===== src/rtl/run_sequencer.sv =====
// run_sequencer: owns one program run of the accumulator CPU.
//   IDLE -> (go) LOAD -> (last beat) START -> RUN -> (halt) DONE -> (go) LOAD
// During LOAD the loader drives the DataRAM write port through mem_*.
// START holds cpu_start for START_CYCLES cycles, and RUN counts core cycles until halt.
// Optional feature macro: WATCHDOG_EN. When it is defined, RUN also ends once
// cycle_count reaches MAX_CYCLES, and timeout is set.
//
// Loader handshake: a beat transfers on a rising CLK edge where ld_valid and
// ld_ready are both high. ld_ready depends only on the state (high in LOAD)
// and never on ld_valid. The loader holds its beat stable until it transfers.

module run_sequencer #(
  parameter int          AW           = 8,
  parameter int          DW           = 8,
  parameter int          START_CYCLES = 2,
  parameter logic [15:0] MAX_CYCLES   = 16'hFFFF
) (
  input  logic          CLK,
  input  logic          RST_N,
  input  logic          go,
  input  logic          ld_valid,
  output logic          ld_ready,
  input  logic [AW-1:0] ld_addr,
  input  logic [DW-1:0] ld_data,
  input  logic          ld_last,
  output logic          mem_sel,
  output logic [AW-1:0] mem_addr,
  output logic [DW-1:0] mem_wdata,
  output logic          mem_we,
  output logic          cpu_start,
  input  logic          cpu_halt,
  output logic          busy,
  output logic          done,
  output logic          timeout,
  output logic [15:0]   cycle_count,
  output logic [AW:0]   load_count,
  output logic [2:0]    state_dbg
);

  typedef enum logic [2:0] {
    S_IDLE  = 3'd0,
    S_LOAD  = 3'd1,
    S_START = 3'd2,
    S_RUN   = 3'd3,
    S_DONE  = 3'd4
  } state_t;

`ifdef WATCHDOG_EN
  localparam logic WD_EN = 1'b1;
`else
  localparam logic WD_EN = 1'b0;
`endif

  localparam logic [3:0]  START_LAST = 4'(START_CYCLES - 1);
  localparam logic [AW:0] LOAD_MAX   = {1'b1, {AW{1'b0}}};

  state_t      state, state_nx;
  logic [3:0]  start_cnt;
  logic        timeout_q;
  logic        accept;
  logic        launch;
  logic        wd_hit;
  logic [15:0] cc_inc;

  // A beat transfers only while loading. This is written directly from state so that it does not loop through ld_ready.
  assign accept = ld_valid && (state == S_LOAD);
  // go is honoured only while parked in IDLE or DONE.
  assign launch = go && ((state == S_IDLE) || (state == S_DONE));
  // The cycle counter sticks at all-ones.
  assign cc_inc = (cycle_count == 16'hFFFF) ? cycle_count : cycle_count + 16'd1;
  // The watchdog fires on the RUN cycle that brings the count to the limit. A halt in that same cycle takes priority.
  assign wd_hit = WD_EN && (state == S_RUN) && !cpu_halt && (cc_inc == MAX_CYCLES);

  assign timeout   = timeout_q;
  assign state_dbg = state;

  // State register.
  always_ff @(posedge CLK or negedge RST_N) begin
    if (!RST_N) state <= S_IDLE;
    else        state <= state_nx;
  end

  // Next-state and state-decoded outputs.
  always_comb begin
    state_nx  = state;
    ld_ready  = 1'b0;
    cpu_start = 1'b0;
    busy      = 1'b0;
    done      = 1'b0;
    case (state)
      S_IDLE: begin
        if (go) state_nx = S_LOAD;
      end
      S_LOAD: begin
        ld_ready = 1'b1;
        busy     = 1'b1;
        if (accept && ld_last) state_nx = S_START;
      end
      S_START: begin
        cpu_start = 1'b1;
        busy      = 1'b1;
        if (start_cnt == START_LAST) state_nx = S_RUN;
      end
      S_RUN: begin
        busy = 1'b1;
        if (cpu_halt || wd_hit) state_nx = S_DONE;
      end
      S_DONE: begin
        done = 1'b1;
        if (go) state_nx = S_LOAD;
      end
      default: state_nx = S_IDLE;
    endcase
  end

  // Count the cycles spent in START. The count is held at zero outside START so that each entry begins fresh.
  always_ff @(posedge CLK or negedge RST_N) begin
    if (!RST_N)                 start_cnt <= 4'd0;
    else if (state != S_START)  start_cnt <= 4'd0;
    else                        start_cnt <= start_cnt + 4'd1;
  end

  // Loader-side write port: register each accepted beat. mem_sel trails state by one cycle so that it covers the final write.
  always_ff @(posedge CLK or negedge RST_N) begin
    if (!RST_N) begin
      mem_sel   <= 1'b0;
      mem_we    <= 1'b0;
      mem_addr  <= '0;
      mem_wdata <= '0;
    end else begin
      mem_sel <= (state == S_LOAD);
      mem_we  <= accept;
      if (accept) begin
        mem_addr  <= ld_addr;
        mem_wdata <= ld_data;
      end
    end
  end

  // Run statistics. They are cleared when a run launches, and otherwise they persist until the next go.
  always_ff @(posedge CLK or negedge RST_N) begin
    if (!RST_N) begin
      cycle_count <= 16'd0;
      load_count  <= '0;
      timeout_q   <= 1'b0;
    end else if (launch) begin
      cycle_count <= 16'd0;
      load_count  <= '0;
      timeout_q   <= 1'b0;
    end else begin
      if (accept && (load_count != LOAD_MAX)) load_count <= load_count + 1'b1;
      if (state == S_RUN)                     cycle_count <= cc_inc;
      if (wd_hit)                             timeout_q <= 1'b1;
    end
  end

endmodule


===== config.mk =====
export PLATFORM = ihp-sg13g2
export DESIGN_NAME = run_sequencer
export DESIGN_NICKNAME = d
export VERILOG_FILES = /design/src/rtl/run_sequencer.sv
export SDC_FILE = /design/constraint.sdc
export NUM_CORES = 1
export LEC_CHECK = 0
export BUFFER_PORTS_ARGS = -buffer_cell sg13g2_buf_2
export CAP_MARGIN = 25
export CORE_MARGIN = 25
export CORE_UTILIZATION = 45
export DETAILED_ROUTE_END_ITERATION = 10
export GPL_ROUTABILITY_DRIVEN = 1
export HOLD_SLACK_MARGIN = 0.15
export PLACE_DENSITY = 0.72
export SLEW_MARGIN = 20
export SYNTH_ARGS = -nofsm -noshare
export SYNTH_HDL_FRONTEND = slang
export SYNTH_SLANG_ARGS = --single-unit

===== constraint.sdc =====
create_clock -name CLK -period 1.3 [get_ports CLK]
set_input_delay 0.26 -clock CLK [delete_from_list [all_inputs] [get_ports CLK]]
set_output_delay 0.26 -clock CLK [all_outputs]
set_load 0.02 [all_outputs]

Yosys cells after proc, flatten, opt, wreduce, memory -nomap -nowiden
Cells that the tools add are included.
- output and inout port bits: 51
- register bits: 51
- bits of input ports: 22
- muxes and demuxes: 16
- reductions and logical operators: 12
- add/subtract/negate cells: 3
- eq/ne operators: 13
- operators by type and width (cell ; number):
    $mux 16 ; 3
    $mux 9 ; 2
    $add 16x1->16 const B ; 1
    $eq 16x16->1 const B ; 1
    $mux 3 ; 4
    $pmux 3 s4 ; 1
    $add 9x1->9 const B ; 1
    $ne 9x9->1 const B ; 1
    $eq 3x2->1 const B ; 2
    $ne 2x2->1 const B ; 3
    $mux 1 ; 5
    $add 4x1->4 const B ; 1
    $eq 4x1->1 const B ; 1
    $logic_and 1x1->1 ; 4
    $mux 4 ; 1
    $ne 2x1->1 const B ; 2
    $reduce_and 4->1 ; 1
    $reduce_bool 2->1 ; 2
    $eq 3x1->1 const B ; 1
    $eq 3x3->1 const B ; 1
    $logic_not 3->1 ; 1
    $ne 3x2->1 const B ; 1
    $reduce_or 3->1 ; 1
    $reduce_and 2->1 ; 1
    2 further kinds ; 2

Longest topological paths before layout
Gate-level depths: netlist of the first run.
- word-level depth: 5
- gate-level depth with buffers: 6

Worst setup path after synthesis of the first run
Ideal clock, no wire load.
- path type: reg2reg
- start: reg cycle_count[2]
- end: reg cycle_count[10]
- period minus slack after synthesis: 1.220 ns
- stages on the path, launching flop included: 5
- data required time: 1.178 ns
- arrival: 1.098 ns
- setup slack: 0.080 ns
- path buffers: 0
- cell sequence: dfrbpq_1 > nand4_1 > nor3_2 > and4_1 > mux2_1
- word-level cells in the longest chain between the ends: 4
- elaborated cells between the ends (all ways): 7
- ends and longest elaborated chain (what ; RTL line ; text):
    start: declaration ; 35 ; output logic [15:0] cycle_count,
    start signal: assignment ; 152 ; if (state == S_RUN) cycle_count <= cc_inc;
    $add 16x1->16 ; 70 ; assign cc_inc = (cycle_count == 16'hFFFF) ? cycle_count : cycle_count + 16'd1;
    $mux 16 ; 70 ;
    $mux 16 ; 152 ;
    $mux 16 ; 146 ; end else if (launch) begin
Parallel ways exist; a longest one is shown, timed or not. The select of a mux whose other input is x is not followed.
A chain may end at the register's enable or synchronous reset.

Worst setup path after layout of the first run
- start: reg state[0], in the netlist state_dbg[0]
- end: out ld_ready
- word-level cells in the longest chain between the ends: 2
- ends and longest elaborated chain (what ; RTL line ; text):
    start: declaration ; 57 ; state_t state, state_nx;
    start signal: assignment ; 80 ; else state <= state_nx;
    $eq 3x1->1 ; 90 ; case (state)
    $mux 1 ; 90 ;
    end: declaration ; 22 ; output logic ld_ready,
No other way between the ends.

==> impl_table.tex, run 1 <==
\begin{tabular}{lr}
\hline
Metric & Value \\
\hline
\multicolumn{2}{l}{\textbf{STA}} \\
Shortest period the worst path allows & 1.185 ns \\
Maximum operating frequency & 0.8438 GHz \\
Max-slew violation total from the final report & 0 \\
Total setup violations reported at the end of the flow & 0 \\
Max-fanout violation count & 0 \\
Final setup TNS & 0 ns \\
Share of the cycle needed by the critical path after routing & 91.17\% \\
Worst-case headroom to the max-slew limit & 88.22\% \\
Final hold violation count & 0 \\
Transition at the pin with the smallest max-transition slack & 0.2953 ns \\
Hold Worst Slack & 0.2190 ns \\
Clock tree skew after final layout & 0.006872 ns \\
\multicolumn{2}{l}{\textbf{Pwr}} \\
Total Power & 0.004647 W \\
Leak Pwr & 269.4 nW \\
Net Sw Power & 0.001202 W \\
Sw Ratio & 25.86\% \\
Largest vdd supply drop & 5.073 mV \\
Internal & 0.003445 W \\
Register share of total power & 59.2\% \\
Combinational group share of total power & 27.7\% \\
Clock share of power & 13.2\% \\
Power density over the cells & 890.2 nW/µm² \\
\multicolumn{2}{l}{\textbf{Drt}} \\
WL/cell & 26.76 µm \\
Total number of vias & 1925 \\
Vias per Instance & 5.869 \\
Remaining design rule violation count & 0 \\
DRC marker count from the first detailed-route iteration & 121 \\
Total wire length after detailed routing & 8.776 mm \\
Post-DRT Antenna Nets & 0 \\
First-pass DRT Iterations & 4 \\
\multicolumn{2}{l}{\textbf{Logic synthesis}} \\
Number of distinct library cells after synthesis & 26 \\
Synthesized Nets & 245 \\
Synthesized flop and latch total & 50 \\
Yosys Warn Count & 1 \\
Avg Inst Size Synth & 19.06 µm² \\
Cell Area, Synth & 4251 µm² \\
Post-synthesis sequential area ratio & 57.62\% \\
Instance count of the mapped netlist & 223 \\
\multicolumn{2}{l}{\textbf{Critical path}} \\
Worst-path fanout max & 4 \\
Number of cells on the worst reg-to-reg path & 5 \\
CP Class & flip-flop to output port \\
CP Launch Point & state\_dbg[0] \\
CP startpoint kind & flip-flop \\
Start of the worst register-to-register path & state\_dbg[1] \\
Critical path capture point type & output port \\
Reg-to-reg endpoint & cycle\_count[14] \\
Flop-to-flop setup slack & 0.12 ns \\
Worst endpoint data arrival time & 0.93 ns \\
Data required time of the critical path & 1.04 ns \\
CP endpoint & ld\_ready \\
\multicolumn{2}{l}{\textbf{Floorplanning}} \\
Standard-cell row count & 25 \\
Height of the die & 147.2 µm \\
Initial core utilization & 46.63\% \\
Area of the die & 21670 µm² \\
Placeable Area & 9117 µm² \\
Number of placed I/O pins & 73 \\
Number of well taps & 0 \\
Die X & 147.2 µm \\
\multicolumn{2}{l}{\textbf{Global route}} \\
Initial antenna violation count & 0 \\
Maximum number of pins on one net before global-route repair & 9 \\
Global-route wire length before repair & 13.80 mm \\
Global-route usage over all layers & 5.667\% \\
Aggregate global routing overflow & 0 \\
Number of global-route vias before repair & 2026 \\
\multicolumn{2}{l}{\textbf{Layout}} \\
Area growth, synth to finish & 22.79\% \\
Post-layout utilization of the core & 57.25\% \\
Area of all placed cells without fillers & 5220 µm² \\
Final-stage net count & 346 \\
Share of cells above drive strength 1 & 28.35\% \\
Leading cell type in the layout, fill and taps excluded & sg13g2\_buf\_2 \\
Ant. Diodes & 0 \\
Top library cells by usage in the layout, fill and taps aside & sg13g2\_buf\_2 (77), sg13g2\_dfrbpq\_1 (50), sg13g2\_mux2\_1 (20) \\
Fill count & 504 \\
\multicolumn{2}{l}{\textbf{Place}} \\
\# port buffers & 71 \\
Cell area reported after detailed placement & 5028 µm² \\
DPL Wire Length & 7.018 mm \\
Final weighted congestion in routability-driven placement & 0.5031 \\
\multicolumn{2}{l}{\textbf{Clocking}} \\
TritonCTS clock tree & built \\
Level count of the clock H-tree & 3 \\
Number of hold buffers added after cts & 0 \\
Worst-skew pair later-pin latency & 0.23 ns \\
Num CTS Buffers & 9 \\
Maximum buffer depth of the clock tree & 2 \\
Root buf cell & sg13g2\_buf\_4 \\
Num Clock Sinks & 50 \\
Clock edge transition at the registers on the reported setup and hold paths & 0.05 ns \\
\multicolumn{2}{l}{\textbf{Status}} \\
Run status & completed \\
\multicolumn{2}{l}{\textbf{Hold path}} \\
Class of the tightest hold or removal check & input port to flip-flop \\
Hold path depth & 2 \\
\multicolumn{2}{l}{\textbf{Flow run}} \\
Max capacitance violation total & 0 \\
\hline
\end{tabular}
flip-flops by register name, summed over array words and instances (netlist names):
register / cells
cycle_count: 16
load_count: 9
mem_addr: 8
mem_sel: 1
mem_wdata: 8
mem_we: 1
start_cnt: 4
state_dbg: 3
critical path, stage by stage (launching register included):
cell and delay (ns):
sg13g2_dfrbpq_1 0.22, sg13g2_nor2b_2 0.13, sg13g2_buf_1 0.10, sg13g2_nor2b_1 0.13, sg13g2_buf_2 0.12
layer usage:
| metal | global-route usage (%) | vias to the layer above | routed length [µm] |
|---|---|---|---|
| Metal5 | 0 | - | 0 |
| Metal4 | 0 | 0 | 127 |
| Metal2 | 15.81 | 857 | 5218 |
| Metal3 | 7.825 | 31 | 3431 |
| Metal1 | - | 1037 | - |
power by group through the flow:
| stage | clock network [W] | logic [W] | registers, W |
|---|---|---|---|
| final | 0.000611 | 0.00129 | 0.00275 |
| after floorplan | 0 | 0.000560 | 0.00296 |
| after detailed placement | 0 | 0.00130 | 0.00278 |
| after global routing | 0.000691 | 0.00142 | 0.00279 |
| after CTS | 0.000633 | 0.00131 | 0.00275 |
| after global placement | 0 | 0.00129 | 0.00277 |
per-stage QoR:
step           cells  setup WS, ns
3_5_place_dp     311        0.1116
6_report         328        0.1148
2_1_floorplan    223       0.08041
3_3_place_gp     311        0.1521
4_1_cts          326       0.03163
5_1_grt          328    -0.0004177
cell usage after synthesis, drive strengths merged:
cell	n	area share [%]
xor2	4	1.4
nor2	20	3.4
nand3	12	2.6
nand2	11	1.9
tielo	1	0.17
a221oi	3	1.0
and4	4	1.4
or3	4	1.2
inv	8	1.0
a21oi	15	3.2
nor3	7	1.7
nand4	9	2.3
or4	2	0.68
dfrbpq	50	58
buf	8	1.6
nor2b	9	2.1
o21ai	13	2.8
and2	10	2.1
nor4	6	1.5
xnor2	1	0.34
mux2	20	8.5
nand3b	3	0.90
nand2b	3	0.64
cells by family (layout without fill, tap and decap cells):
family	after synthesis	in the layout	share of synthesized area (%)
xor+xnor	5	5	1.707
buf+inv	16	121	2.603
mux	20	20	8.536
simple gates	100	100	22.36
flops	50	50	57.62
other cells	1	1	0.1707
compound gates	31	31	7.000
cell type report:
class | count | area (µm²) | share of cell area (%)
multi-input cells | 156 | 1691 | 32.39
tie cells | 1 | 7.258 | 0.1390
clock inverters | 6 | 32.66 | 0.6257
repair buffers | 98 | 865.5 | 16.58
flip-flops and latches | 50 | 2449 | 46.92
clock buffers | 9 | 130.6 | 2.503
inverters | 8 | 43.55 | 0.8342
how the worst min path moves through the flow:
stage / to / from
floorplan: start_cnt[0] / start_cnt[0]
global placement: start_cnt[0] / start_cnt[0]
detailed placement: start_cnt[0] / start_cnt[0]
CTS: mem_addr[4] / ld_addr[4]
global route: mem_addr[7] / ld_addr[7]
finish: mem_addr[4] / ld_addr[4]
what timing repair did:
| action | in CTS | in global routing |
|---|---|---|
| setup endpoints to repair | 0 | 6 |
| setup buffers | 0 | 2 |
| resized for setup | 0 | 2 |
| hold endpoints to repair | 0 | 0 |
Note: power is estimated with default switching activity, not from simulation.
==> run 2, diff against run 1 <==
--- a/config.mk
+++ b/config.mk
@@ -9,6 +9,7 @@
 export CAP_MARGIN = 25
 export CORE_MARGIN = 25
 export CORE_UTILIZATION = 45
+export CTS_BUF_LIST = sg13g2_buf_8
 export DETAILED_ROUTE_END_ITERATION = 10
 export GPL_ROUTABILITY_DRIVEN = 1
 export HOLD_SLACK_MARGIN = 0.15
==> run 2 against run 1 <==
Net effect: count of clock-buffer cells in the layout did not move; final area rose by 1.3%; setup slack improved by 0.0018 ns; global-route usage did not move; clock skew fell by 0.0040 ns; wire length rose by 0.70%; critical path depth rose by 2; register-to-register slack barely moved; clock power rose by 48%.
==> impl_table.tex, run 2 (synthesis gave the netlist of run 1 again) <==
\begin{tabular}{lr}
\hline
Metric & Value \\
\hline
\multicolumn{2}{l}{\textbf{STA}} \\
Total setup violations reported at the end of the flow & 0 \\
Final setup TNS & 0 ns \\
Shortest period the worst path allows & 1.183 ns \\
Final hold violation count & 0 \\
Worst-case headroom to the max-slew limit & 88.66\% \\
RSZ-0062 raised after global routing & false \\
Share of the cycle needed by the critical path after routing & 91.03\% \\
Maximum operating frequency & 0.8450 GHz \\
Max-slew violation total from the final report & 0 \\
Transition at the pin with the smallest max-transition slack & 0.2844 ns \\
Max-fanout violation count & 0 \\
Clock tree skew after final layout & 0.002891 ns \\
\multicolumn{2}{l}{\textbf{Drt}} \\
Post-DRT Antenna Nets & 0 \\
Total wire length after detailed routing & 8.837 mm \\
Vias per Instance & 5.988 \\
Total number of vias & 1958 \\
Remaining design rule violation count & 0 \\
First-pass DRT Iterations & 4 \\
WL/cell & 27.02 µm \\
DRC marker count from the first detailed-route iteration & 130 \\
\multicolumn{2}{l}{\textbf{Clocking}} \\
Number of hold buffers added after cts & 0 \\
Level count of the clock H-tree & 3 \\
Worst-skew pair later-pin latency & 0.17 ns \\
TritonCTS clock tree & built \\
Num Clock Sinks & 50 \\
Clock edge transition at the registers on the reported setup and hold paths & 0.03 ns \\
Root buf cell & sg13g2\_buf\_8 \\
Num CTS Buffers & 9 \\
Post-CTS Repair Setup Buffers & 0 \\
Number of gates resized after CTS & 0 \\
Maximum buffer depth of the clock tree & 2 \\
\multicolumn{2}{l}{\textbf{Layout}} \\
Leading cell type in the layout, fill and taps excluded & sg13g2\_buf\_2 \\
Register area & 2449 µm² \\
Register with the most flip-flops & cycle\_count \\
Fill count & 495 \\
Number of flip-flops under the largest register name & 16 \\
Share of cells above drive strength 1 & 27.83\% \\
Top library cells by usage in the layout, fill and taps aside & sg13g2\_buf\_2 (77), sg13g2\_dfrbpq\_1 (50), sg13g2\_nor2\_1 (20), sg13g2\_mux2\_1 (20), sg13g2\_buf\_1 (18) \\
Ant. Diodes & 0 \\
Multi-input logic area & 1684 µm² \\
Area of all placed cells without fillers & 5287 µm² \\
Area growth, synth to finish & 24.37\% \\
Top Registers & cycle\_count: 16 flops, load\_count: 9 flops \\
Final-stage net count & 345 \\
\multicolumn{2}{l}{\textbf{Place}} \\
Final weighted congestion in routability-driven placement & 0.5031 \\
\# port buffers & 71 \\
Cell area reported after detailed placement & 5028 µm² \\
DPL Wire Length & 7.018 mm \\
\multicolumn{2}{l}{\textbf{Pwr}} \\
Combinational group share of total power & 25.8\% \\
Register share of total power & 55.8\% \\
Largest vdd supply drop & 5.081 mV \\
Power density over the cells & 933.7 nW/µm² \\
Internal & 0.003701 W \\
Sw Ratio & 25.04\% \\
Clock share of power & 18.4\% \\
Leak Pwr & 268.4 nW \\
Net Sw Power & 0.001236 W \\
\multicolumn{2}{l}{\textbf{Critical path}} \\
Critical path capture point type & flip-flop \\
Critical path buffer and inverter count & 2 \\
CP Class & flip-flop to flip-flop \\
Data required time of the critical path & 1.35 ns \\
Category of cells accounting for the largest share of critical-path delay & simple AND/OR/NAND/NOR gates \\
Cell seen most often among critical-path stages & sg13g2\_buf\_1 \\
CP Depth & 6 \\
Worst endpoint data arrival time & 1.23 ns \\
Worst-path fanout max & 7 \\
Slowest library cell on the worst path & sg13g2\_dfrbpq\_1 \\
CP startpoint kind & flip-flop \\
Cell breakdown of the critical path & nand3b\_1 > buf\_1 > buf\_1 > nor3\_1 > nor2b\_1 > a21oi\_1 \\
Number of cells on the worst reg-to-reg path & 6 \\
Peak per-stage delay on the critical path & 0.24 ns \\
\multicolumn{2}{l}{\textbf{Hold path}} \\
Class of the tightest hold or removal check & input port to flip-flop \\
Hold path depth & 2 \\
\multicolumn{2}{l}{\textbf{Global route}} \\
Aggregate global routing overflow & 0 \\
Initial antenna violation count & 0 \\
Number of global-route vias before repair & 2024 \\
Global-route usage over all layers & 5.667\% \\
Maximum number of pins on one net before global-route repair & 9 \\
Global-route wire length before repair & 13.77 mm \\
\multicolumn{2}{l}{\textbf{Floorplanning}} \\
Placeable Area & 9117 µm² \\
Number of well taps & 0 \\
Height of the die & 147.2 µm \\
Die X & 147.2 µm \\
Number of placed I/O pins & 73 \\
Standard-cell row count & 25 \\
Area of the die & 21670 µm² \\
Initial core utilization & 46.63\% \\
\multicolumn{2}{l}{\textbf{Flow run}} \\
Max capacitance violation total & 0 \\
\multicolumn{2}{l}{\textbf{Status}} \\
Run status & completed \\
\hline
\end{tabular}
-- run 2: per-layer routing --
metal / part of all wire (%) / up-vias / GRT usage (%) / wire (µm)
Metal1: - / 1035 / - / -
Metal2: 59 / 886 / 15.68 / 5258
Metal3: 39 / 37 / 7.922 / 3461
Metal4: 1.3 / 0 / 0 / 117
Metal5: 0 / - / 0 / 0
-- run 2: final cells by class --
class                      instances  share of cell area (%)
sequential                        50                   46.33
tie                                1                  0.1373
inverter                           8                  0.8236
clock buffer                       9                   4.015
clock inverter                     6                  0.6177
multi-input combinational        156                   31.85
timing repair buffer              97                   16.23
-- run 2: worst register-to-register path: stages (launching register included) --
cell             delay [ns]
sg13g2_dfrbpq_1        0.24
sg13g2_nand3b_1        0.10
sg13g2_buf_1           0.16
sg13g2_buf_1           0.12
sg13g2_nor3_1          0.17
sg13g2_nor2b_1         0.17
sg13g2_a21oi_1         0.09
-- run 2: per-stage QoR --
step	instances	setup WS [ns]	total power [W]	utilization [%]	hold slack [ns]
final	327	0.1166	0.004937	57.99	0.2777
after global routing	327	0.005014	0.005193	57.99	0.2641
after CTS	326	0.09856	0.004994	57.83	0.2685
after detailed placement	311	0.1116	0.004081	55.14	0.2930
after global placement	311	0.1521	0.004061	55.14	0.2926
after floorplan	223	0.08041	0.003521	-	0.2703
-- run 2: power by group through the flow --
stage	clock [W]	combinational [W]	sequential (W)
finish	0.000906	0.00128	0.00276
global route	0.000988	0.00141	0.00280
CTS	0.000929	0.00130	0.00276
detailed placement	0	0.00130	0.00278
global placement	0	0.00129	0.00277
floorplan	0	0.000560	0.00296
-- run 2: path summary, 6_finish.rpt --
kind,startpoint,slack [ns],end
worst min-delay path,ld_addr[1],0.28,mem_addr[1]
max in group asynchronous,RST_N,0.62,start_cnt[3]
worst max-delay path,state_dbg[1],0.12,cycle_count[2]
worst max register to register,state_dbg[1],0.12,cycle_count[2]
min in group asynchronous,RST_N,0.32,mem_wdata[1]
worst min register to register,cycle_count[3],0.30,cycle_count[3]
==> run 3, diff against run 2 <==
--- a/config.mk
+++ b/config.mk
@@ -7,6 +7,7 @@
 export LEC_CHECK = 0
 export BUFFER_PORTS_ARGS = -buffer_cell sg13g2_buf_2
 export CAP_MARGIN = 25
+export CORE_ASPECT_RATIO = 0.5
 export CORE_MARGIN = 25
 export CORE_UTILIZATION = 45
 export CTS_BUF_LIST = sg13g2_buf_8
==> run 3 against run 2 <==
Net effect: critical endpoint is now ld_ready; cell count up 0.61%; clock skew down 0.00081 ns; flip-flop and latch count unchanged; core utilization grew 2.2 points; clock power up 0.9%.
==> impl_table.tex, run 3 (synthesis gave the netlist of run 1 again) <==
\begin{tabular}{lr}
\hline
Metric & Value \\
\hline
\multicolumn{2}{l}{\textbf{Floorplanning}} \\
Initial core utilization & 48.36\% \\
Die X & 187.5 µm \\
Standard-cell row count & 17 \\
Height of the die & 118.7 µm \\
Number of well taps & 0 \\
Placeable Area & 8791 µm² \\
Number of placed I/O pins & 73 \\
Area of the die & 22260 µm² \\
\multicolumn{2}{l}{\textbf{STA}} \\
Smallest setup slack after layout & 0.1192 ns \\
Share of the cycle needed by the critical path after routing & 90.83\% \\
Max-fanout violation count & 0 \\
Transition at the pin with the smallest max-transition slack & 0.3002 ns \\
Total setup violations reported at the end of the flow & 0 \\
Maximum operating frequency & 0.8469 GHz \\
Worst-case headroom to the max-slew limit & 88.03\% \\
Final setup TNS & 0 ns \\
Final hold violation count & 0 \\
RSZ-0062 raised after global routing & false \\
Shortest period the worst path allows & 1.181 ns \\
Clock tree skew after final layout & 0.002083 ns \\
Max-slew violation total from the final report & 0 \\
\multicolumn{2}{l}{\textbf{Critical path}} \\
Critical path capture point type & output port \\
CP Class & flip-flop to output port \\
CP startpoint kind & flip-flop \\
Cell breakdown of the critical path & nor2b\_2 > buf\_1 > nor2b\_1 > buf\_2 \\
Reg-to-reg endpoint & cycle\_count[14] \\
Critical path buffer and inverter count & 2 \\
Worst endpoint data arrival time & 0.92 ns \\
Peak per-stage delay on the critical path & 0.22 ns \\
Number of cells on the worst reg-to-reg path & 5 \\
Slowest library cell on the worst path & sg13g2\_dfrbpq\_2 \\
Flop-to-flop setup slack & 0.13 ns \\
Start of the worst register-to-register path & cycle\_count[2] \\
Category of cells accounting for the largest share of critical-path delay & simple AND/OR/NAND/NOR gates \\
Worst-path fanout max & 8 \\
Data required time of the critical path & 1.04 ns \\
\multicolumn{2}{l}{\textbf{Layout}} \\
Fill count & 470 \\
Top library cells by usage in the layout, fill and taps aside & sg13g2\_buf\_2 (76), sg13g2\_dfrbpq\_1 (49), sg13g2\_buf\_1 (23) \\
Number of flip-flops under the largest register name & 16 \\
Ant. Diodes & 0 \\
Leading cell type in the layout, fill and taps excluded & sg13g2\_buf\_2 \\
Register with the most flip-flops & cycle\_count \\
Top Registers & cycle\_count: 16 flops, load\_count: 9 flops \\
Non-filler instance count after layout & 329 \\
Area growth, synth to finish & 24.37\% \\
Multi-input logic area & 1684 µm² \\
Register area & 2451 µm² \\
Final-stage net count & 347 \\
Share of cells above drive strength 1 & 27.05\% \\
\multicolumn{2}{l}{\textbf{Hold path}} \\
Class of the tightest hold or removal check & input port to flip-flop \\
Hold path depth & 2 \\
Worst Hold End & mem\_wdata[6] \\
Hold path startpoint & ld\_data[6] \\
\multicolumn{2}{l}{\textbf{Drt}} \\
Metal2 layer wirelength in the final routing & 4.755 mm \\
First-pass DRT Iterations & 4 \\
Total wire length after detailed routing & 8.903 mm \\
Routed length on Metal4 & 127 µm \\
Remaining design rule violation count & 0 \\
WL/cell & 27.06 µm \\
Routed length on Metal3 & 4.020 mm \\
Total number of vias & 1999 \\
Vias per Instance & 6.076 \\
DRC marker count from the first detailed-route iteration & 192 \\
Post-DRT Antenna Nets & 0 \\
\multicolumn{2}{l}{\textbf{Clocking}} \\
Level count of the clock H-tree & 3 \\
Worst-skew pair later-pin latency & 0.17 ns \\
Number of hold buffers added after cts & 0 \\
Num CTS Buffers & 9 \\
TritonCTS clock tree & built \\
Clock edge transition at the registers on the reported setup and hold paths & 0.03 ns \\
Num Clock Sinks & 50 \\
Root buf cell & sg13g2\_buf\_8 \\
Maximum buffer depth of the clock tree & 2 \\
\multicolumn{2}{l}{\textbf{Pwr}} \\
Clock share of power & 18.4\% \\
Largest vdd supply drop & 14.42 mV \\
Leak Pwr & 247.2 nW \\
Total Power & 0.004977 W \\
Power density over the cells & 941.4 nW/µm² \\
Internal & 0.003710 W \\
Sw Ratio & 25.46\% \\
Register share of total power & 55.8\% \\
Combinational group share of total power & 25.9\% \\
Net Sw Power & 0.001267 W \\
\multicolumn{2}{l}{\textbf{Place}} \\
\# port buffers & 71 \\
Post-place setup slack & 0.09578 ns \\
Final weighted congestion in routability-driven placement & 0.5336 \\
DPL Wire Length & 7.050 mm \\
Placed instance count & 313 \\
\multicolumn{2}{l}{\textbf{Status}} \\
Run status & completed \\
\multicolumn{2}{l}{\textbf{Global route}} \\
Aggregate global routing overflow & 0 \\
Global-route usage over all layers & 5.427\% \\
Number of global-route vias before repair & 2056 \\
Maximum number of pins on one net before global-route repair & 9 \\
Global-route wire length before repair & 13.96 mm \\
Initial antenna violation count & 0 \\
\multicolumn{2}{l}{\textbf{Flow run}} \\
Max capacitance violation total & 0 \\
\hline
\end{tabular}
-- run 3: worst max path at each step --
stage / start / end / slack [ns] / cells after the start
2_1_floorplan: cycle_count[2] / cycle_count[10] / 0.08 / 4
3_3_place_gp: ld_valid / mem_wdata[6] / 0.14 / 5
3_5_place_dp: ld_valid / mem_wdata[5] / 0.1 / 5
4_1_cts: state_dbg[0] / ld_ready / 0.05 / 4
5_1_grt: state_dbg[1] / cycle_count[2] / 0.009 / 6
6_report: state_dbg[0] / ld_ready / 0.12 / 4
-- run 3: final cells by class --
type / count / share of cell area, %
Sequential cell: 50 / 46.36
Multi-Input combinational cell: 156 / 31.85
Timing Repair Buffer: 99 / 16.20
Clock buffer: 9 / 4.015
Inverter: 8 / 0.8236
Clock inverter: 6 / 0.6177
Tie cell: 1 / 0.1373
-- run 3: through the flow --
step	instance area (µm²)	hold slack [ns]	util, %
2_1_floorplan	4251	0.2703	-
3_3_place_gp	5033	0.2872	57.25
3_5_place_dp	5033	0.2994	57.25
4_1_cts	5285	0.2632	60.12
5_1_grt	5287	0.2622	60.14
6_report	5287	0.2736	60.14
-- run 3: layer usage --
metal   track usage (%)  share of wire [%]  up-vias
Metal5                0                  0        -
Metal3            8.653                 45       26
Metal2            13.69                 53      926
Metal1                -                  -     1047
Metal4                0                1.4        0
-- run 3: worst reg2reg max path: cells and delay by family, from the launching register on --
family | cells | stage delay [ns]
buffers and inverters | 1 | 0.15
and+or+nand+nor | 3 | 0.60
DFF | 1 | 0.22
AOI/OAI and AO/OA | 1 | 0.07
-- run 3: timing repair --
item                                    4_1_cts  5_1_grt
endpoints found under the setup margin        1        2
setup buffers                                 1        0
gates resized for setup                       0        1
-- run 3: power groups by stage --
stage,Sequential [W],Clock [W],Combinational (W)
floorplan,0.00296,0,0.000560
global placement,0.00279,0,0.00127
detailed placement,0.00280,0,0.00130
CTS,0.00278,0.000936,0.00131
global route,0.00281,0.000990,0.00140
finish,0.00278,0.000914,0.00129
